Note: the PDK is modified. The flow below ran on ASAP7 with modified .lib files, in which the cells' delays, pin capacitances and power were randomly rescaled. The results are therefore not those of the original ASAP7. The other PDK files (.lef, .gds, wire RC) are unchanged.

**config.mk**
```make
export PLATFORM = asap7
export DESIGN_NAME = otp_stream_engine_flat
export DESIGN_NICKNAME = d
export VERILOG_FILES = /design/src/rtl/otp_stream_if.sv /design/src/rtl/otp_stream_engine.sv /design/src/flat_wrapper.sv
export SDC_FILE = /design/constraint.sdc
export NUM_CORES = 1
export LEC_CHECK = 0
export ABC_AREA = 1
export BC_NLDM_LIB_FILES = /design/modified/asap7sc7p5t_AO_RVT_FF_nldm_211120.lib /design/modified/asap7sc7p5t_INVBUF_RVT_FF_nldm_220122.lib /design/modified/asap7sc7p5t_OA_RVT_FF_nldm_211120.lib /design/modified/asap7sc7p5t_SIMPLE_RVT_FF_nldm_211120.lib /design/modified/asap7sc7p5t_SEQ_RVT_FF_nldm_220123.lib
export BUFFER_PORTS_ARGS = -buffer_cell BUFx2_ASAP7_75t_R
export CORE_MARGIN = 3
export CORE_UTILIZATION = 35
export CORNER = BC
export CTS_CLUSTER_DIAMETER = 25
export DETAILED_ROUTE_END_ITERATION = 7
export GPL_TIMING_DRIVEN = 1
export HOLD_SLACK_MARGIN = 8.0
export PLACE_DENSITY = 0.56
export SYNTH_ARGS = -nofsm -noshare
export SYNTH_HDL_FRONTEND = slang
export SYNTH_SLANG_ARGS = --single-unit
```
**constraint.sdc**
```tcl
# times in ps, capacitances in fF
create_clock -name clk -period 240 [get_ports clk]
set_clock_uncertainty 15 [all_clocks]
set_input_delay 12 -clock clk [delete_from_list [all_inputs] [get_ports clk]]
set_output_delay 12 -clock clk [all_outputs]
set_load 1 [all_outputs]
```
**src/rtl/otp_stream_if.sv**
```systemverilog
// Valid/ready word stream bundle for the keystream engine: message input side and cipher output side.
interface otp_stream_if #(
    parameter int DATA_W = 8
);
    logic              in_valid;
    logic              in_ready;
    logic [DATA_W-1:0] in_data;
    logic              out_valid;
    logic              out_ready;
    logic [DATA_W-1:0] out_data;

    // master: the surrounding source/sink; slave: the engine
    modport master (
        output in_valid, in_data, out_ready,
        input  in_ready, out_valid, out_data
    );
    modport slave (
        input  in_valid, in_data, out_ready,
        output in_ready, out_valid, out_data
    );
endinterface

```
**src/rtl/otp_stream_engine.sv**
```systemverilog
// One-time-pad stream engine: Galois LFSR keystream XORed onto a valid/ready word stream,
// with key warm-up, back-pressure and a per-key accepted-word counter.
module otp_stream_engine #(
    parameter int                DATA_W = 8,
    parameter int                LFSR_W = 16,
    parameter logic [LFSR_W-1:0] TAPS   = 16'hB400,
    parameter int                WARMUP = 4,
    parameter int                CNT_W  = 16
) (
    input  logic              clk,
    input  logic              reset,
    input  logic              key_load,
    input  logic [LFSR_W-1:0] key,
    otp_stream_if.slave       s,
    output logic              keyed,
    output logic [CNT_W-1:0]  word_count
);
    localparam int WW = (WARMUP > 1) ? $clog2(WARMUP) : 1;

    typedef enum logic [1:0] {IDLE, KEYING, RUN} state_t;

    state_t            state_reg;
    logic [LFSR_W-1:0] lfsr_reg;
    logic [DATA_W-1:0] out_data_reg;
    logic              out_valid_reg;
    logic [CNT_W-1:0]  count_reg;
    logic [WW-1:0]     warm_reg;

    logic [LFSR_W-1:0] lfsr_next;
    logic [LFSR_W-1:0] key_seed;
    logic [DATA_W-1:0] keystream;
    logic              in_ready_w;
    logic              in_fire;

    // One keystream word consumes DATA_W single-bit Galois steps, flattened into one cycle.
    function automatic logic [LFSR_W-1:0] advance_word(input logic [LFSR_W-1:0] s_in);
        logic [LFSR_W-1:0] st;
        st = s_in;
        for (int i = 0; i < DATA_W; i++) begin
            if (st[0])
                st = (st >> 1) ^ TAPS;
            else
                st = st >> 1;
        end
        return st;
    endfunction

    assign lfsr_next  = advance_word(lfsr_reg);
    assign keystream  = lfsr_reg[DATA_W-1:0];
    // An all-zero LFSR never leaves zero, so a zero key is promoted to 1.
    assign key_seed   = (key == '0) ? LFSR_W'(1) : key;
    assign in_ready_w = (state_reg == RUN) && !key_load && !reset
                        && (!out_valid_reg || s.out_ready);
    assign in_fire    = s.in_valid && in_ready_w;

    assign s.in_ready  = in_ready_w;
    assign s.out_valid = out_valid_reg;
    assign s.out_data  = out_data_reg;
    assign keyed       = (state_reg == RUN);
    assign word_count  = count_reg;

    always_ff @(posedge clk) begin
        if (reset) begin
            state_reg     <= IDLE;
            lfsr_reg      <= '0;
            out_data_reg  <= '0;
            out_valid_reg <= 1'b0;
            count_reg     <= '0;
            warm_reg      <= '0;
        end else if (key_load) begin
            lfsr_reg      <= key_seed;
            out_valid_reg <= 1'b0;
            count_reg     <= '0;
            warm_reg      <= '0;
            state_reg     <= (WARMUP > 0) ? KEYING : RUN;
        end else begin
            case (state_reg)
                KEYING: begin
                    lfsr_reg <= lfsr_next;
                    warm_reg <= warm_reg + 1'b1;
                    if (int'(warm_reg) == WARMUP - 1)
                        state_reg <= RUN;
                end
                RUN: begin
                    if (in_fire) begin
                        out_data_reg  <= s.in_data ^ keystream;
                        out_valid_reg <= 1'b1;
                        lfsr_reg      <= lfsr_next;
                        count_reg     <= count_reg + 1'b1;
                    end else if (out_valid_reg && s.out_ready) begin
                        out_valid_reg <= 1'b0;
                    end
                end
                default: ;
            endcase
        end
    end
endmodule

```
**src/flat_wrapper.sv**
```systemverilog
// flat-port wrapper written by rule: the top's interface ports become plain ports
module otp_stream_engine_flat 
#(
    parameter int                DATA_W = 8,
    parameter int                LFSR_W = 16,
    parameter logic [LFSR_W-1:0] TAPS   = 16'hB400,
    parameter int                WARMUP = 4,
    parameter int                CNT_W  = 16
)
  (clk, reset, key_load, key, keyed, word_count, s_in_valid, s_in_data, s_out_ready, s_in_ready, s_out_valid, s_out_data);
  otp_stream_if #(.DATA_W(DATA_W)) s_i ();
  input  logic clk;
  input  logic reset;
  input  logic key_load;
  input  logic [LFSR_W-1:0] key;
  output logic keyed;
  output logic [CNT_W-1:0] word_count;
  input wire logic [$bits(s_i.in_valid)-1:0] s_in_valid;
  input wire logic [$bits(s_i.in_data)-1:0] s_in_data;
  input wire logic [$bits(s_i.out_ready)-1:0] s_out_ready;
  output wire logic [$bits(s_i.in_ready)-1:0] s_in_ready;
  output wire logic [$bits(s_i.out_valid)-1:0] s_out_valid;
  output wire logic [$bits(s_i.out_data)-1:0] s_out_data;
  assign s_i.in_valid = s_in_valid;
  assign s_i.in_data = s_in_data;
  assign s_i.out_ready = s_out_ready;
  assign s_in_ready = s_i.in_ready;
  assign s_out_valid = s_i.out_valid;
  assign s_out_data = s_i.out_data;
  otp_stream_engine #(.DATA_W(DATA_W), .LFSR_W(LFSR_W), .TAPS(TAPS), .WARMUP(WARMUP), .CNT_W(CNT_W)) u_core (.clk(clk), .reset(reset), .key_load(key_load), .key(key), .s(s_i), .keyed(keyed), .word_count(word_count));
endmodule
```
**asap7_excerpts/config.mk**
```make
# Excerpt of asap7/config.mk
# The design's config.mk overrides what is set with ?=.
export DONT_USE_CELLS          = *x1p*_ASAP7* *xp*_ASAP7*
export DONT_USE_CELLS          += SDF* ICG*
export PLACE_DENSITY ?= 0.60
export MIN_ROUTING_LAYER       ?= M2
export MIN_CLK_ROUTING_LAYER   ?= M4
export MAX_ROUTING_LAYER       ?= M7
```
**asap7_excerpts/tech.lef**
```lef
# Excerpt of asap7/lef/asap7_tech_1x_201209.lef
LAYER M1
  TYPE ROUTING ;
  DIRECTION VERTICAL ;
  PITCH 0.036 ;
  WIDTH 0.018 ;
END M1
LAYER M2
  TYPE ROUTING ;
  DIRECTION HORIZONTAL ;
  WIDTH 0.018 ;
  PITCH 0.045 0.036 ;
END M2
LAYER M3
  TYPE ROUTING ;
  DIRECTION VERTICAL ;
  PITCH 0.036 ;
  WIDTH 0.018 ;
END M3
LAYER M4
  TYPE ROUTING ;
  DIRECTION HORIZONTAL ;
  PITCH 0.048 ;
  WIDTH 0.024 ;
END M4
LAYER M5
  TYPE ROUTING ;
  DIRECTION VERTICAL ;
  PITCH 0.048 ;
  WIDTH 0.024 ;
END M5
LAYER M6
  TYPE ROUTING ;
  DIRECTION HORIZONTAL ;
  PITCH 0.064 ;
  WIDTH 0.032 ;
END M6
LAYER M7
  TYPE ROUTING ;
  DIRECTION VERTICAL ;
  PITCH 0.064 ;
  WIDTH 0.032 ;
  TYPE ROUTING ;
  DIRECTION VERTICAL ;
END M7
# Excerpt of asap7/lef/asap7sc7p5t_28_R_1x_220121a.lef
SITE asap7sc7p5t
  CLASS CORE ;
  SIZE 0.054 BY 0.270 ;
END asap7sc7p5t
```
**asap7_excerpts/setRC.tcl**
```tcl
# Excerpt of asap7/setRC.tcl
# Resistance in kohm and capacitance in fF, per um of wire. Final timing uses extracted values instead.
set_layer_rc -layer M2 -resistance 4.62311E-02 -capacitance 1.84542E-01
set_layer_rc -layer M3 -resistance 3.63251E-02 -capacitance 1.53955E-01
set_layer_rc -layer M4 -resistance 2.03083E-02 -capacitance 1.89434E-01
set_layer_rc -layer M5 -resistance 1.93005E-02 -capacitance 1.71593E-01
set_layer_rc -layer M6 -resistance 1.18619E-02 -capacitance 1.76146E-01
set_layer_rc -layer M7 -resistance 1.25311E-02 -capacitance 1.47030E-01
set_wire_rc -signal -resistance 3.23151E-02 -capacitance 1.73323E-01
set_wire_rc -clock -resistance 5.13971E-02 -capacitance 1.44549E-01
```
**asap7_excerpts/modified/cells.lib**
```liberty
/* modified .lib: these are not the original PDK's values */
/* An excerpt, not the whole library; the values are the modified ones that the flow read. Cells:
   for some kinds of gate, the type with the most total area after synthesis of run 1. It also
   covers part of the worst setup path after synthesis of run 1. Delay tables are given for some
   arcs of that path, cut to the rows and columns near its slews and loads. The other tables are
   samples, cut to their first index points. All files have the units and conditions of the first.
   Everything else is left out. */
/* /design/modified/asap7sc7p5t_AO_RVT_FF_nldm_211120.lib (modified) */
library (asap7sc7p5t_AO_RVT_FF_nldm_211120) {
  delay_model : table_lookup;
  capacitive_load_unit (1,ff);
  leakage_power_unit : "1pW";
  time_unit : "1ps";
  voltage_unit : "1V";
  nom_voltage : 0.77;
  lu_table_template (delay_template_7x7_x1) {
    variable_1 : input_net_transition;
    variable_2 : total_output_net_capacitance;
  }
  power_lut_template (power_template_7x7_x1) {
    variable_1 : input_transition_time;
    variable_2 : total_output_net_capacitance;
  }
  cell (AO21x1_ASAP7_75t_R) {
    area : 0.08748;
    leakage_power () {
      value : 225.542;
    }
    pin (Y) {
      direction : output;
      function : "(A1 * A2) + (B)";
      max_capacitance : 46.08;
      timing () {
        related_pin : "A1";
        timing_sense : positive_unate;
        timing_type : combinational;
        cell_rise (delay_template_7x7_x1) {
          index_1 ("5, 10");
          index_2 ("0.72, 1.44, 2.88");
          values ( \
            "10.3366, 12.2435, 15.659", \
            "11.0726, 12.9826, 16.3936" \
          );
        }
      }
      internal_power () {
        related_pin : "B";
        when : "(!A1 * !A2)";
        rise_power (power_template_7x7_x1) {
          index_1 ("5, 10, 20");
          index_2 ("0.72, 1.44, 2.88");
          values ( \
            "0.110861, 0.116076, 0.120599", \
            "0.105538, 0.10983, 0.114511", \
            "0.102421, 0.106311, 0.111255" \
          );
        }
      }
    }
    pin (A1) {
      direction : input;
      capacitance : 0.725409;
      rise_capacitance : 0.725409;
      fall_capacitance : 0.715568;
    }
    pin (A2) {
      direction : input;
      capacitance : 0.741982;
      rise_capacitance : 0.741982;
      fall_capacitance : 0.741781;
    }
    pin (B) {
      direction : input;
      capacitance : 0.742322;
      rise_capacitance : 0.733377;
      fall_capacitance : 0.742322;
    }
  }
}
/* /design/modified/asap7sc7p5t_INVBUF_RVT_FF_nldm_220122.lib (modified) */
library (asap7sc7p5t_INVBUF_RVT_FF_nldm_211120) {
  lu_table_template (delay_template_7x7_x1) {
    variable_1 : input_net_transition;
    variable_2 : total_output_net_capacitance;
  }
  cell (BUFx2_ASAP7_75t_R) {
    area : 0.0729;
    leakage_power () {
      value : 208.749;
    }
    pin (Y) {
      direction : output;
      function : "A";
      max_capacitance : 92.16;
    }
    pin (A) {
      direction : input;
      capacitance : 0.513567;
      rise_capacitance : 0.513567;
      fall_capacitance : 0.513268;
    }
  }
  cell (BUFx6f_ASAP7_75t_R) {
    area : 0.1458;
    pin (Y) {
      direction : output;
      function : "A";
      max_capacitance : 184.32;
      timing () {
        related_pin : "A";
        timing_sense : positive_unate;
        timing_type : combinational;
        cell_rise (delay_template_7x7_x1) {
          index_1 ("10, 20");
          index_2 ("11.52, 23.04, 46.08");
          values ( \
            "16.1423, 21.1578, 30.8531", \
            "18.53, 23.5759, 33.291" \
          );
        }
      }
    }
    pin (A) {
      direction : input;
      capacitance : 1.18651;
      rise_capacitance : 1.18651;
      fall_capacitance : 1.18336;
    }
  }
  cell (INVx1_ASAP7_75t_R) {
    area : 0.04374;
    leakage_power () {
      value : 90.9992;
    }
    pin (Y) {
      direction : output;
      function : "!A";
      max_capacitance : 46.08;
    }
    pin (A) {
      direction : input;
      capacitance : 0.847808;
      rise_capacitance : 0.847761;
      fall_capacitance : 0.847808;
    }
  }
  cell (INVx2_ASAP7_75t_R) {
    area : 0.05832;
    pin (Y) {
      direction : output;
      function : "!A";
      max_capacitance : 92.16;
      timing () {
        related_pin : "A";
        timing_sense : negative_unate;
        timing_type : combinational;
        cell_rise (delay_template_7x7_x1) {
          index_1 ("20, 40, 80");
          index_2 ("2.88, 5.76");
          values ( \
            "10.024, 14.0966", \
            "13.3065, 18.8325", \
            "17.9461, 25.3055" \
          );
        }
      }
    }
    pin (A) {
      direction : input;
      capacitance : 1.63736;
      rise_capacitance : 1.63617;
      fall_capacitance : 1.63736;
    }
  }
}
/* /design/modified/asap7sc7p5t_OA_RVT_FF_nldm_211120.lib (modified) */
library (asap7sc7p5t_OA_RVT_FF_nldm_211120) {
  lu_table_template (delay_template_7x7_x1) {
    variable_1 : input_net_transition;
    variable_2 : total_output_net_capacitance;
  }
  cell (OAI21x1_ASAP7_75t_R) {
    area : 0.11664;
    leakage_power () {
      value : 154.761;
    }
    pin (Y) {
      direction : output;
      function : "(!A1 * !A2) + (!B)";
      max_capacitance : 46.08;
      timing () {
        related_pin : "A1";
        timing_sense : negative_unate;
        timing_type : combinational;
        cell_rise (delay_template_7x7_x1) {
          index_1 ("5, 10");
          index_2 ("0.72, 1.44, 2.88");
          values ( \
            "6.328, 7.91823, 10.995", \
            "7.5775, 9.14278, 12.229" \
          );
        }
      }
    }
    pin (A1) {
      direction : input;
      capacitance : 1.18964;
      rise_capacitance : 1.18964;
      fall_capacitance : 1.17592;
    }
    pin (A2) {
      direction : input;
      capacitance : 1.03576;
      rise_capacitance : 1.03451;
      fall_capacitance : 1.03576;
    }
    pin (B) {
      direction : input;
      capacitance : 1.32373;
      rise_capacitance : 1.32314;
      fall_capacitance : 1.32373;
    }
  }
}
/* /design/modified/asap7sc7p5t_SIMPLE_RVT_FF_nldm_211120.lib (modified) */
library (asap7sc7p5t_SIMPLE_RVT_FF_nldm_250407) {
  lu_table_template (delay_template_7x7) {
    variable_1 : input_net_transition;
    variable_2 : total_output_net_capacitance;
  }
  power_lut_template (power_template_7x7) {
    variable_1 : input_transition_time;
    variable_2 : total_output_net_capacitance;
  }
  cell (AND2x2_ASAP7_75t_R) {
    area : 0.08748;
    cell_leakage_power : 172.726;
    leakage_power () {
      value : 172.726;
    }
    pin (Y) {
      direction : output;
      function : "(A * B)";
      max_capacitance : 92.16;
      timing () {
        related_pin : "A";
        timing_sense : positive_unate;
        timing_type : combinational;
        cell_rise (delay_template_7x7) {
          index_1 ("5, 10, 20");
          index_2 ("1.44, 2.88, 5.76");
          values ( \
            "12.1676, 14.2511, 17.8451", \
            "12.9798, 15.0613, 18.6505", \
            "14.4292, 16.5217, 20.1216" \
          );
        }
      }
    }
    pin (A) {
      direction : input;
      capacitance : 0.746496;
      rise_capacitance : 0.746496;
      fall_capacitance : 0.731592;
    }
    pin (B) {
      direction : input;
      capacitance : 0.761655;
      rise_capacitance : 0.760503;
      fall_capacitance : 0.761655;
    }
  }
  cell (NAND2x1_ASAP7_75t_R) {
    area : 0.08748;
    cell_leakage_power : 145.315;
    leakage_power () {
      value : 145.315;
    }
    pin (Y) {
      direction : output;
      function : "(!A) + (!B)";
      max_capacitance : 46.08;
      timing () {
        related_pin : "A";
        timing_sense : negative_unate;
        timing_type : combinational;
        cell_rise (delay_template_7x7) {
          index_1 ("10, 20");
          index_2 ("1.44, 2.88, 5.76");
          values ( \
            "9.46881, 12.7212, 19.0907", \
            "12.1934, 15.5741, 21.9551" \
          );
        }
      }
    }
    pin (A) {
      direction : input;
      capacitance : 1.13293;
      rise_capacitance : 1.13293;
      fall_capacitance : 1.09758;
    }
    pin (B) {
      direction : input;
      capacitance : 1.13458;
      rise_capacitance : 1.13289;
      fall_capacitance : 1.13458;
    }
  }
  cell (NOR2x1_ASAP7_75t_R) {
    area : 0.08748;
    cell_leakage_power : 111.471;
    leakage_power () {
      value : 111.471;
    }
    pin (Y) {
      direction : output;
      function : "(!A * !B)";
      max_capacitance : 46.08;
      timing () {
        related_pin : "A";
        timing_sense : negative_unate;
        timing_type : combinational;
        cell_rise (delay_template_7x7) {
          index_1 ("5, 10, 20");
          index_2 ("0.72, 1.44");
          values ( \
            "5.21697, 6.66946", \
            "6.15405, 7.6529", \
            "7.36131, 9.14835" \
          );
        }
      }
      internal_power () {
        related_pin : "B";
        rise_power (power_template_7x7) {
          index_1 ("5, 10");
          index_2 ("0.72, 1.44, 2.88");
          values ( \
            "0.419599, 0.429296, 0.437095", \
            "0.408818, 0.41686, 0.427458" \
          );
        }
      }
    }
    pin (A) {
      direction : input;
      capacitance : 1.15481;
      rise_capacitance : 1.11592;
      fall_capacitance : 1.15481;
    }
    pin (B) {
      direction : input;
      capacitance : 1.17044;
      rise_capacitance : 1.17044;
      fall_capacitance : 1.16836;
    }
  }
  cell (NOR2x2_ASAP7_75t_R) {
    area : 0.1458;
    pin (Y) {
      direction : output;
      function : "(!A * !B)";
      max_capacitance : 92.16;
      timing () {
        related_pin : "B";
        timing_sense : negative_unate;
        timing_type : combinational;
        cell_fall (delay_template_7x7) {
          index_1 ("10, 20, 40");
          index_2 ("2.88, 5.76");
          values ( \
            "6.98191, 9.66097", \
            "8.78028, 11.9676", \
            "11.1341, 15.301" \
          );
        }
      }
    }
    pin (A) {
      direction : input;
      capacitance : 2.23481;
      rise_capacitance : 2.16111;
      fall_capacitance : 2.23481;
    }
    pin (B) {
      direction : input;
      capacitance : 2.36017;
      rise_capacitance : 2.36017;
      fall_capacitance : 2.3557;
    }
  }
  cell (OR4x1_ASAP7_75t_R) {
    area : 0.10206;
    cell_leakage_power : 145.458;
    leakage_power () {
      value : 145.458;
    }
    pin (Y) {
      direction : output;
      function : "(A) + (B) + (C) + (D)";
      max_capacitance : 46.08;
      timing () {
        related_pin : "A";
        timing_sense : positive_unate;
        timing_type : combinational;
        cell_rise (delay_template_7x7) {
          index_1 ("5, 10");
          index_2 ("0.72, 1.44, 2.88");
          values ( \
            "8.9615, 10.8118, 14.2819", \
            "10.2419, 12.0945, 15.5747" \
          );
        }
      }
    }
    pin (A) {
      direction : input;
      capacitance : 0.755469;
      rise_capacitance : 0.755469;
      fall_capacitance : 0.753687;
    }
    pin (B) {
      direction : input;
      capacitance : 0.705692;
      rise_capacitance : 0.692466;
      fall_capacitance : 0.705692;
    }
    pin (C) {
      direction : input;
      capacitance : 0.704184;
      rise_capacitance : 0.689616;
      fall_capacitance : 0.704184;
    }
    pin (D) {
      direction : input;
      capacitance : 0.725009;
      rise_capacitance : 0.709171;
      fall_capacitance : 0.725009;
    }
  }
  cell (XOR2x2_ASAP7_75t_R) {
    area : 0.16038;
    cell_leakage_power : 255.506;
    leakage_power () {
      value : 255.506;
    }
    pin (Y) {
      direction : output;
      function : "(A * !B) + (!A * B)";
      max_capacitance : 92.16;
      timing () {
        related_pin : "A";
        timing_sense : non_unate;
        timing_type : combinational;
        cell_rise (delay_template_7x7) {
          index_1 ("5, 10, 20");
          index_2 ("1.44, 2.88, 5.76");
          values ( \
            "16.899, 18.7903, 22.0099", \
            "17.9725, 19.8668, 23.0857", \
            "19.8394, 21.7353, 24.9562" \
          );
        }
      }
    }
    pin (A) {
      direction : input;
      capacitance : 1.1452;
      rise_capacitance : 1.05653;
      fall_capacitance : 1.1452;
    }
    pin (B) {
      direction : input;
      capacitance : 1.244;
      rise_capacitance : 1.244;
      fall_capacitance : 1.23648;
    }
  }
}
/* /design/modified/asap7sc7p5t_SEQ_RVT_FF_nldm_220123.lib (modified) */
library (asap7sc7p5t_SEQ_RVT_FF_nldm_220123) {
  lu_table_template (delay_template_7x7) {
    variable_1 : input_net_transition;
    variable_2 : total_output_net_capacitance;
  }
  power_lut_template (passive_power_template_7x1) {
    variable_1 : input_transition_time;
  }
  cell (DFFHQNx1_ASAP7_75t_R) {
    area : 0.2916;
    leakage_power () {
      value : 245.638;
    }
    pin (QN) {
      direction : output;
      function : "IQN";
      max_capacitance : 46.08;
      timing () {
        related_pin : "CLK";
        timing_sense : non_unate;
        timing_type : rising_edge;
        cell_fall (delay_template_7x7) {
          index_1 ("5, 10, 20");
          index_2 ("1.44, 2.88, 5.76");
          values ( \
            "44.7362, 51.9569, 63.0319", \
            "46.6464, 53.8687, 64.9425", \
            "50.0414, 57.2561, 68.3335" \
          );
        }
      }
    }
    pin (CLK) {
      direction : input;
      capacitance : 0.51157;
      rise_capacitance : 0.5071;
      fall_capacitance : 0.51157;
      internal_power () {
        when : "(!D * !QN)";
        fall_power (passive_power_template_7x1) {
          index_1 ("5, 10");
          values ( \
            "0.518256, 0.514073" \
          );
        }
      }
    }
    pin (D) {
      direction : input;
      capacitance : 0.608923;
      rise_capacitance : 0.608923;
      fall_capacitance : 0.606871;
    }
    ff (IQN,IQNN) {
      clocked_on : "CLK";
      next_state : "!D";
    }
  }
}
```
The following results are with the modified .lib, not the original.
# Word-level counts from Yosys, hierarchy flattened
# Index checks and enable logic that the tools add are counted.
[totals]
in_bits = 29
out_inout_bits = 27
elab_cells = 61
regBits = 45
[classes]
bitwise_logic = 10
n_reduce_logical = 21
muxes = 17
addsub = 2
n_eq_ne = 4
[ops]
columns = ["cell", "count"]
rows = [
  ["$mux W16", 11],
  ["$not A3 Y4", 8],
  ["$pmux W16 S2", 1],
  ["$add A16 B1 Y16 const B", 1],
  ["$logic_not A16 Y1", 1],
  ["$reduce_and A2 Y1", 5],
  ["$xor A8 B8 Y8", 1],
  ["$reduce_bool A2 Y1", 3],
  ["$logic_and A1 B1 Y1", 5],
  ["$mux W1", 5],
  ["$eq A2 B1 Y1 const B", 2],
  ["$logic_not A1 Y1", 3],
  ["$ne A3 B2 Y1 const B", 1],
  ["$reduce_and A3 Y1", 1],
  ["$reduce_bool A3 Y1", 1],
  ["$add A2 B1 Y2 const B", 1],
  ["$eq A2 B2 Y1 const B", 1],
  ["$reduce_or A2 Y1", 1],
  ["$logic_or A1 B1 Y1", 1],
  ["$not A1 Y1", 1],
]

# Depth between registers and ports, before layout
# Gate-level depths: netlist of run 1.
[depth]
word_depth = 19
depth_mapped = 10

# Worst setup path after synthesis of run 1
# Ideal clock, no wire load.
[synth_path]
path_type = "register -> register"
from = "register u_core.state_reg[0]"
to = "register u_core.lfsr_reg[3]"
setup_slack_ps = 44.9
synth_period_minus_slack_ps = 195.1
stages_incl_launch_ff = 11
n_path_buf = 1
t_arrival_ps = 161.4
cell_sequence = "DFFHQNx1 INVx2 NOR2x2 NAND2x1 NOR2x2 NAND2x2 NAND2x2 INVx3 BUFx6f NOR2x1 NOR2x1"
[synth_between]
elab_chain_cells = 7
[synth_lines]
columns = ["element", "line_no", "text"]
rows = [
  ["from (decl)", "otp_stream_engine.sv:22", "state_t state_reg;"],
  ["from (signal assigned)", "otp_stream_engine.sv:75", "state_reg <= (WARMUP > 0) ? KEYING : RUN;"],
  ["$eq A2 B2 Y1", "--", ""],
  ["named net keyed", "flat_wrapper.sv:16", "output logic keyed;"],
  ["$logic_and A1 B1 Y1 (2 in a row)", "otp_stream_engine.sv:52", "assign in_ready_w = (state_reg == RUN) && !key_load && !reset"],
  ["$logic_and A1 B1 Y1", "otp_stream_engine.sv:53", "&& (!out_valid_reg || s.out_ready);"],
  ["named net s_in_ready", "flat_wrapper.sv:21", "output wire logic [$bits(s_i.in_ready)-1:0] s_in_ready;"],
  ["$logic_and A1 B1 Y1", "otp_stream_engine.sv:54", "assign in_fire = s.in_valid && in_ready_w;"],
  ["$ne A3 B2 Y1 (no line)", "--", ""],
  ["$reduce_and A2 Y1 (no line)", "--", ""],
  ["to (signal assigned)", "otp_stream_engine.sv:71", "lfsr_reg <= key_seed;"],
  ["to (signal assigned)", "otp_stream_engine.sv:79", "lfsr_reg <= lfsr_next;"],
  ["to (signal assigned)", "otp_stream_engine.sv:88", "lfsr_reg <= lfsr_next;"],
  ["to (decl)", "otp_stream_engine.sv:23", "logic [LFSR_W-1:0] lfsr_reg;"],
]
# The timed path passes the listed nets, and every way through them passes these cells.
# A chain may end at the register's enable or synchronous reset.

# Final worst setup path of run 1
[layout_path]
from = "register u_core.state_reg[0]"
to = "register u_core.lfsr_reg[15]"
[layout_between]
elab_chain_cells = 7
[layout_lines]
columns = ["element", "line_no"]
rows = [
  ["$eq A2 B2 Y1", "otp_stream_engine.sv:52, otp_stream_engine.sv:77"],
  ["$logic_and A1 B1 Y1 (2 in a row)", "otp_stream_engine.sv:52"],
  ["$logic_and A1 B1 Y1", "otp_stream_engine.sv:53"],
  ["$logic_and A1 B1 Y1", "otp_stream_engine.sv:54"],
  ["$ne A3 B2 Y1 (no line)", "--"],
  ["$reduce_and A2 Y1 (no line)", "--"],
]
# Parallel ways exist; a longest one is shown, timed or not.

# Cells and area after synthesis of run 1, for the excerpt's cell types
[synth_cells_by_type]
columns = ["cell_type", "count", "total_area_um2"]
rows = [
  ["DFFHQNx1", 45, 13.122],
  ["NOR2x1", 69, 6.036],
  ["AO21x1", 44, 3.849],
  ["XOR2x2", 16, 2.566],
  ["NAND2x1", 25, 2.187],
  ["INVx1", 37, 1.618],
  ["BUFx2", 15, 1.094],
  ["OAI21x1", 9, 1.050],
  ["AND2x2", 10, 0.875],
  ["BUFx6f", 3, 0.437],
  ["NOR2x2", 3, 0.437],
  ["OR4x1", 1, 0.102],
  ["INVx2", 1, 0.058],
  ["other types (10)", 53, 6.269],
  ["total", 331, 39.701],
]

# Slew, load and delay along the worst setup path after synthesis of run 1
# Ideal clock, no wire load.
[synth_path_start]
path_type = "register -> register"
launch_clock_arrival_ps = 0.0
[synth_path_arcs]
columns = ["cell_type", "pins", "edge_in_out", "in_slew_ps", "fanout", "output_load_fF", "arc_delay_ps", "t_out_ps"]
rows = [
  ["DFFHQNx1", "CLK -> QN", "rise -> fall", 0.0, 3, 3.41, 52.1, 52.1],
  ["INVx2", "A -> Y", "fall -> rise", 34.1, 2, 3.22, 12.9, 65.0],
  ["NOR2x2", "B -> Y", "rise -> fall", 15.7, 3, 2.89, 8.0, 73.1],
  ["NAND2x1", "A -> Y", "fall -> rise", 14.1, 2, 3.09, 14.3, 87.4],
  ["NOR2x2", "B -> Y", "rise -> fall", 20.2, 3, 4.20, 10.3, 97.7],
  ["NAND2x2", "B -> Y", "fall -> rise", 13.1, 3, 3.98, 10.4, 108.1],
  ["NAND2x2", "B -> Y", "rise -> fall", 13.6, 7, 7.48, 11.6, 119.7],
  ["INVx3", "A -> Y", "fall -> rise", 17.3, 8, 6.73, 11.7, 131.3],
  ["BUFx6f", "A -> Y", "rise -> rise", 15.4, 10, 11.70, 17.5, 148.8],
  ["NOR2x1", "B -> Y", "rise -> fall", 14.2, 1, 1.15, 7.0, 155.8],
  ["NOR2x1", "A -> Y", "fall -> rise", 8.0, 1, 0.61, 5.6, 161.4],
]
[synth_path_end]
t_arrival_ps = 161.4
t_required_ps = 206.2
setup_slack_ps = 44.9

The following results are with the modified .lib, not the original.
==> metrics.csv, run 1 <==
metric,value,unit
port bufs,55,
xor and xnor area share after synthesis,0.09695,
Worst-path clk slew,32,ps
ANT cells,0,
Worst R2R End,u_core.lfsr_reg[15],
CTS tree,built,
GRT overflow,0,
global-route usage over all layers,0.04034,
outcome,finished clean,
critical path launch point,u_core.state_reg[0],
"Period Utilization, post-route",0.9511,
initial DRC count,45,
Initial Util,0.3656,
Clock Tree Root,BUFx2,
Adder-Cell Fraction of Synth Area,0,
FP Rows,38,
layout cell share with drive strength beyond 1,0.4708,
Core Footprint,108.6,um2
Residual DRC,0,
routed vias,3179,
Placer Congestion,0.4854,
pwr dens,10550,nW/um2
max_cap viols,0,
number of CTS-inserted buffers,5,
fmax,4381,MHz
Routed Antenna Nets,0,
Clock power frac,0.274,
# H-tree levels,2,
most frequent cells in the layout,"177 x BUFx2, 69 x NOR2x1, 45 x DFFHQNx1",
register area,13.12,um2
Least-Margin Pin Slew,75.43,ps
Die ar.,277.2,um2
drt wl/cell,1.653,um
min cycle time layout,228.3,ps
first-pass GRT wire length,1.483,mm
CP Class,reg2reg,
largest net degree at the start of global routing,27,
post-synthesis compound-gate area fraction,0.1855,
Int Pwr,369.8,uW
max-slew violation count,0,
Comb power frac,0.331,
Sw Ratio,0.3522,
Slew headroom,0.7643,
Die Span Y,16.65,um
area delta synth->final,36.36,%
unique cell type count in the Yosys netlist,23,
Worst EP required,255,ps
Layout Nets,525,
Hold Slack,9.930,ps
RSZ-0062 raised after global routing,no,
clock sink count,45,
leak pwr,0.06850,uW
Main synth FF type,DFFHQNx1,
clock buffer depth,2,
TritonRoute pass-1 iters,2,
"Clk Latency, worst-skew pair",39,ps
end of the critical path,u_core.lfsr_reg[15],
mean post-synth cell area,0.1199,um2
Reg2Reg Setup Slack,12,ps
switching power,201.0,uW
post-synthesis sequential area ratio,0.3305,
cell count after synthesis,331,
M3 wire length,438,um
endpoints failing hold,0,
"Data arrival, critical path",243,ps
"Cell Area, Synth",39.70,um2
Avg Vias per Cell,5.548,
"FFs w/ async S/R, synth",0,
WL M2,391,um
routed wl M4,88,um
simple-gate share of the synthesized area,0.3026,
RR Startpoint,u_core.state_reg[0],
HPWL after detailed placement,706,um
syn_nets,360,
Multi-input gate area,23.23,um2
setup TNS,0,ps
synthesized flop and latch total,45,
io pins,56,
worst min path class,in2reg,
vias in the first global route,3085,
WL final,947,um
Synth Warn #,1,
Final Setup Violations,0,
M4 usage,0.02113,
largest family of logic cells by synthesized area,simple AND/OR/NAND/NOR gates,
Chip Width,16.65,um
grt M3 use,0.07840,
number of resized instances in the post-cts repair step,0,
CP Capture Type,flop,
Worst Path Max Fanout,26,
R2R cell count,11,
"most common cell after layout, fill and taps aside",BUFx2,
Sequential Power Share,0.395,
Peak VDD IR,4.078,mV
CP Launch Type,flop,
gr busiest metal,M2,
M2 usage in global routing,0.08614,
FILL cells,607,
-- logic make-up after synthesis --
| group | after synthesis |
|---|---|
| simple gates | 129 |
| compound gates | 75 |
| buf+inv | 58 |
| flops | 45 |
| xor+xnor | 24 |
-- cells in the mapped netlist (2+ instances only) --
cell type  instances  area share
AND2x2            10       0.022
BUFx2             15       0.028
BUFx6f             3       0.011
INVx3              2      0.0037
XOR2x2            16       0.065
AND3x1             9       0.020
XNOR2x2            8       0.032
AO21x1            44       0.097
OA21x2             7       0.018
NOR2x2             3       0.011
NOR3x1             3       0.012
INVx1             37       0.041
NOR2x1            69        0.15
AOI21x1           15       0.044
OAI21x1            9       0.026
DFFHQNx1          45        0.33
AND4x1             4       0.010
NAND3x1            2      0.0081
NAND2x2            2      0.0073
NAND2x1           25       0.055
-- worst min path at each step --
stage | start | to | cells after the start
3_3_place_gp | key[15] | u_core.lfsr_reg[15] | 4
3_5_place_dp | key[15] | u_core.lfsr_reg[15] | 4
6_report | key[0] | u_core.lfsr_reg[0] | 7
4_1_cts | key[9] | u_core.lfsr_reg[9] | 5
5_1_grt | key[0] | u_core.lfsr_reg[0] | 7
2_1_floorplan | key_load | u_core.word_count[9] | 3
-- final cells by class --
| cell class | count | area share |
|---|---|---|
| repair buffers | 176 | 0.2384 |
| inverters | 40 | 0.03367 |
| clock inverters | 1 | 0.001616 |
| well taps | 76 | 0.04094 |
| flip-flops and latches | 45 | 0.2424 |
| clock buffers | 7 | 0.01400 |
| multi-input cells | 228 | 0.4290 |
-- routing by layer --
metal,vias up,share of wire
M3,101,0.46
M7,-,0
M2,1682,0.41
M1,1363,-
M6,0,0
M5,2,0.030
M4,31,0.093
-- power by group through the flow --
stage	clock network (uW)	logic (uW)	registers [uW]
6_report	156	189	226
5_1_grt	167	198	227
3_3_place_gp	0	151	233
2_1_floorplan	0	139	227
3_5_place_dp	0	152	233
4_1_cts	158	185	226
-- critical path, stage by stage (launching register included) --
cell and delay, ps:
DFFHQNx1 63, INVx2 13, NOR2x2 8, NAND2x1 15, NOR2x2 10, NAND2x2 10
NAND2x2 12, INVx3 27, NOR2x1 9, BUFx2 14, NOR2x1 5, BUFx2 12
-- timing repair --
action,4_1_cts,5_1_grt
hold buffers,102,14
setup buffers,0,0
endpoints found under the hold margin,45,5
-- per-stage QoR --
stage	instances	cell area (um2)	util	setup slack [ps]	power, uW
3_3_place_gp	449	44.83	0.4129	32.86	384.7
6_report	573	54.14	0.4985	11.74	570.9
3_5_place_dp	449	44.83	0.4129	30.24	385.1
4_1_cts	559	53.11	0.4891	13.30	568.7
2_1_floorplan	331	39.70	-	44.87	365.6
5_1_grt	573	54.14	0.4985	2.864	591.1
No activity file was read; power rests on OpenSTA's default activity.
==> run 2, diff against run 1 <==
==> constraint.sdc (replaced) <==
# times in ps, capacitances in fF
create_clock -name clk -period 240 [get_ports clk]
set_clock_uncertainty 15 [all_clocks]
set_input_delay 60 -clock clk [delete_from_list [all_inputs] [get_ports clk]]
set_output_delay 60 -clock clk [all_outputs]
set_load 1 [all_outputs]
The following results are with the modified .lib, not the original.
==> run 2 against run 1 <==
Clock power is 29% lower. Fmax is 0.39% lower. Worst setup slack worse by 0.90 ps. Critical path type is now reg2out.
==> metrics.csv, run 2 (synthesized netlist as in run 1, its figures left out) <==
metric,value,unit
ANT cells,0,
vias in the first global route,2613,
Final Non-Filler Cells,458,
Worst R2R End,u_core.lfsr_reg[5],
"Data arrival, critical path",154,ps
Routed Antenna Nets,0,
first-pass GRT wire length,1.358,mm
Final Total Pwr,487.4,uW
routed vias,2707,
register area,13.12,um2
CP Capture Type,output pin,
gr busiest metal,M2,
WL final,862,um
FILL cells,573,
Chip Width,16.65,um
Multi-input gate area,23.23,um2
Int Pwr,311.3,uW
Sw Ratio,0.3610,
Residual DRC,0,
outcome,finished clean,
"Period Utilization, post-route",0.9549,
layout cell share with drive strength beyond 1,0.3115,
number of resized instances in the post-cts repair step,0,
min cycle time layout,229.2,ps
global-route usage over all layers,0.03768,
Post-Place Cells,451,
Die Span Y,16.65,um
Avg Vias per Cell,5.910,
Setup Buffers After CTS,0,
M2 usage in global routing,0.08311,
Least-Margin Pin Slew,59.28,ps
CP Launch Type,flop,
Core Footprint,108.6,um2
clock sink count,45,
# H-tree levels,2,
R2R cell count,9,
CP max stage cell,DFFHQNx1,
Die ar.,277.2,um2
RSZ-0062 raised after global routing,no,
largest net degree at the start of global routing,27,
Crit path top cell by count,NOR2x2,
Clock Tree Root,BUFx2,
worst min path class,in2reg,
port bufs,55,
setup TNS,0,ps
Comb power frac,0.312,
endpoints failing hold,0,
Peak VDD IR,3.041,mV
post-place instance area,45.01,um2
"Clk Latency, worst-skew pair",37,ps
Reg2Reg Setup Slack,39,ps
most frequent cells in the layout,"69 x NOR2x1, 60 x BUFx2, 45 x DFFHQNx1",
end of the critical path,s_in_ready,
FP Rows,38,
cell area after layout,45.52,um2
fmax,4364,MHz
Final Setup Violations,0,
GRT overflow,0,
TritonRoute pass-1 iters,4,
Worst Path Max Fanout,3,
pwr dens,10710,nW/um2
grt M3 use,0.06767,
Slew headroom,0.8148,
area delta synth->final,14.65,%
Initial Util,0.3656,
Sequential Power Share,0.462,
HPWL after detailed placement,707,um
max_cap viols,0,
crit path cell chain,NOR2x2 > NAND2x1 > NOR2x2 > BUFx2,
max-slew violation count,0,
critical path launch point,u_core.state_reg[1],
clock buffer depth,2,
Clock power frac,0.226,
Hold Slack,25.63,ps
M4 usage,0.02336,
Placer Congestion,0.4932,
CTS tree,built,
Worst-path clk slew,27,ps
cts hold-fix bufs,0,
io pins,56,
RR Startpoint,u_core.s.out_valid,
CP Class,reg2out,
"most common cell after layout, fill and taps aside",NOR2x1,
drt wl/cell,1.882,um
number of CTS-inserted buffers,5,
leak pwr,0.05506,uW
initial DRC count,35,
CP max stage delay,64,ps
Layout Nets,412,
Worst EP required,165,ps
switching power,176.0,uW
==> run 2: worst min path at each step <==
| stage | from | endpoint | slack (ps) | depth (start not counted) |
|---|---|---|---|---|
| finish | key[13] | u_core.lfsr_reg[13] | 26 | 4 |
| global route | key[13] | u_core.lfsr_reg[13] | 24 | 4 |
| CTS | key[13] | u_core.lfsr_reg[13] | 25 | 4 |
| floorplan | u_core.word_count[9] | u_core.word_count[9] | 27 | 1 |
| detailed placement | u_core.s.out_data[1] | u_core.s.out_data[1] | 29 | 1 |
| global placement | u_core.s.out_data[0] | u_core.s.out_data[0] | 28 | 1 |
==> run 2: routing by layer <==
| metal | up-vias | part of all wire | routed length, um |
|---|---|---|---|
| M1 | 1135 | - | - |
| M2 | 1439 | 0.42 | 359 |
| M3 | 107 | 0.43 | 371 |
| M4 | 26 | 0.11 | 99 |
| M5 | 0 | 0.037 | 32 |
| M6 | 0 | 0 | 0 |
| M7 | - | 0 | 0 |
==> run 2: metrics by stage <==
step / setup slack, ps / utilization
3_5_place_dp: 17.37 / 0.4145
5_1_grt: 4.332 / 0.4192
3_3_place_gp: 20.03 / 0.4145
2_1_floorplan: 31.49 / -
6_report: 10.83 / 0.4192
4_1_cts: 3.226 / 0.4184
==> run 2: power by group through the flow <==
stage	clock, uW	combinational, uW	sequential, uW
after global routing	119	160	227
after global placement	0	152	234
final	110	152	225
after floorplan	0	139	227
after detailed placement	0	152	233
after CTS	113	152	226
==> run 2: area by class of cell <==
cell class / count / share of cell area
clock buffers: 5 / 0.008008
clock inverters: 1 / 0.001281
inverters: 40 / 0.04004
multi-input cells: 228 / 0.5102
flip-flops and latches: 45 / 0.2883
well taps: 76 / 0.04869
repair buffers: 63 / 0.1035
==> run 2: critical path, delay by kind of cell, from the launching register on <==
kind,cells,cell delay (ps)
flops,1,64
buf+inv,1,15
simple gates,3,38
==> run 3, diff against run 2 <==
--- a/config.mk
+++ b/config.mk
@@ -7,15 +7,15 @@
 export LEC_CHECK = 0
 export ABC_AREA = 1
 export BC_NLDM_LIB_FILES = /design/modified/asap7sc7p5t_AO_RVT_FF_nldm_211120.lib /design/modified/asap7sc7p5t_INVBUF_RVT_FF_nldm_220122.lib /design/modified/asap7sc7p5t_OA_RVT_FF_nldm_211120.lib /design/modified/asap7sc7p5t_SIMPLE_RVT_FF_nldm_211120.lib /design/modified/asap7sc7p5t_SEQ_RVT_FF_nldm_220123.lib
-export BUFFER_PORTS_ARGS = -buffer_cell BUFx2_ASAP7_75t_R
 export CORE_MARGIN = 3
 export CORE_UTILIZATION = 35
 export CORNER = BC
 export CTS_CLUSTER_DIAMETER = 25
 export DETAILED_ROUTE_END_ITERATION = 7
+export DONT_BUFFER_PORTS = 1
 export GPL_TIMING_DRIVEN = 1
 export HOLD_SLACK_MARGIN = 8.0
-export PLACE_DENSITY = 0.56
+export PLACE_DENSITY = 0.51
 export SYNTH_ARGS = -nofsm -noshare
 export SYNTH_HDL_FRONTEND = slang
 export SYNTH_SLANG_ARGS = --single-unit
The following results are with the modified .lib, not the original.
==> run 3 against run 2 <==
Via count decreased by 9.4%. Worst setup slack improved by 4.8 ps. Non-clock buffer count decreased by 57. Die area unchanged. Flip-flop and latch count unchanged. Largest power group unchanged. Critical path depth unchanged. Global-route usage about the same. Combinational power decreased by 11%. Register-to-register slack got worse by 10 ps. Sequential share of layout area increased by 2.6 points. Critical path type unchanged. Core utilization decreased by 3.5 points.
==> metrics.csv, run 3 (synthesized netlist as in run 1, its figures left out) <==
metric,value,unit
outcome,finished clean,
layout cell share with drive strength beyond 1,0.1957,
port bufs,0,
most frequent cells in the layout,"69 x NOR2x1, 45 x DFFHQNx1, 44 x AO21x1",
Placer Congestion,0.4915,
critical path launch point,u_core.state_reg[0],
WL final,858,um
GRT overflow,0,
cell area after layout,41.77,um2
Buffers & Inverters on Critical Path,1,
Post-Place Cells,394,
Avg Vias per Cell,6.084,
initial DRC count,36,
Final Non-Filler Cells,403,
Worst EP required,165,ps
"Clk Latency, worst-skew pair",38,ps
Clock Tree Root,BUFx2,
number of resized instances in the post-cts repair step,0,
area delta synth->final,5.216,%
endpoints failing hold,0,
final worst slack,15.64,ps
post-place instance area,40.82,um2
FILL cells,597,
min cycle time layout,224.4,ps
Worst-path clk slew,29,ps
clock sink count,45,
CP max stage delay,62,ps
"Data arrival, critical path",149,ps
number of CTS-inserted buffers,5,
Final Total Pwr,514.7,uW
RSZ-0062 raised after global routing,no,
drt wl/cell,2.129,um
Final Setup Violations,0,
crit path cell chain,INVx2 > NOR2x2 > NAND2x1 > NOR2x2,
Chip Width,16.65,um
Place WS,17.19,ps
Peak VDD IR,2.757,mV
Die ar.,277.2,um2
Reg2Reg Setup Slack,29,ps
max-slew violation count,0,
"most common cell after layout, fill and taps aside",NOR2x1,
R2R cell count,9,
Worst Path Max Fanout,3,
RR Startpoint,u_core.state_reg[0],
CP Class,reg2out,
Routed Antenna Nets,0,
pwr dens,12320,nW/um2
Core Footprint,108.6,um2
CP max stage cell,DFFHQNx1,
Crit path top cell by count,NOR2x2,
ANT cells,0,
first-pass GRT wire length,1.305,mm
Residual DRC,0,
Worst R2R End,u_core.lfsr_reg[12],
leak pwr,0.04824,uW
CP Launch Type,flop,
"Period Utilization, post-route",0.9348,
min-delay src,reset,
TritonRoute pass-1 iters,4,
Slew headroom,0.7258,
CP Capture Type,output pin,
io pins,56,
# H-tree levels,2,
worst min path class,in2reg,
HPWL after detailed placement,694.3,um
crit-path leading delay family,flip-flops,
vias in the first global route,2476,
routed vias,2452,
Initial Util,0.3656,
FP Rows,38,
setup TNS,0,ps
clock buffer depth,2,
fmax,4457,MHz
max_cap viols,0,
Layout Nets,355,
Worst Hold Depth,3,
global-route usage over all layers,0.03730,
Least-Margin Pin Slew,87.73,ps
CTS tree,built,
Die Span Y,16.65,um
largest net degree at the start of global routing,27,
Hold EP,u_core.word_count[10],
[run 3: changes by cell type in the layout (fill, tap and decap cells not counted), sizes merged]
cell,change
INV,-1
BUF,-54
[run 3: area by class of cell]
| class | count | area (um2) | area share |
|---|---|---|---|
| Multi-Input combinational cell | 228 | 23.23 | 0.5560 |
| Clock buffer | 8 | 0.8748 | 0.02094 |
| Sequential cell | 45 | 13.12 | 0.3141 |
| Inverter | 40 | 1.823 | 0.04363 |
| Timing Repair Buffer | 6 | 0.5103 | 0.01222 |
| Tap cell | 76 | 2.216 | 0.05305 |
[run 3: layer usage]
metal | global-route usage | wire [um]
M4 | 0.02628 | 104
M3 | 0.06567 | 359
M2 | 0.07001 | 315
M7 | 0 | 0
M5 | 0.02287 | 79
M6 | 0 | 0
[run 3: tightest hold or removal path, cell delays in order]
cell and delay [ps]:
NOR2x2 9, OAI21x1 6, AOI21x1 4
[run 3: through the flow]
step           utilization  hold slack, ps
6_report            0.3847           9.850
3_5_place_dp        0.3759           28.37
5_1_grt             0.3847           8.526
3_3_place_gp        0.3759           28.29
2_1_floorplan            -           27.35
4_1_cts             0.3847           9.265
[run 3: worst max path at each step]
stage | endpoint | cells after the start | slack, ps
floorplan | u_core.lfsr_reg[13] | 10 | 31
finish | s_in_ready | 4 | 16
global route | s_in_ready | 4 | 6
detailed placement | u_core.lfsr_reg[9] | 8 | 17
CTS | s_in_ready | 4 | 13
global placement | u_core.lfsr_reg[13] | 8 | 20
[run 3: repair_timing]
action,in CTS,in global routing
setup endpoints to repair,0,0
hold buffers,1,0
setup buffers,0,0
hold endpoints to repair,25,0
[run 3: power by group]
group          internal [uW]  total, uW  switching (uW)  leakage (uW)
clock network           58.3        154            95.3       0.00162
registers                210        226            15.6        0.0120
logic                   73.8        136            61.7        0.0347
total                    342        515             173        0.0482
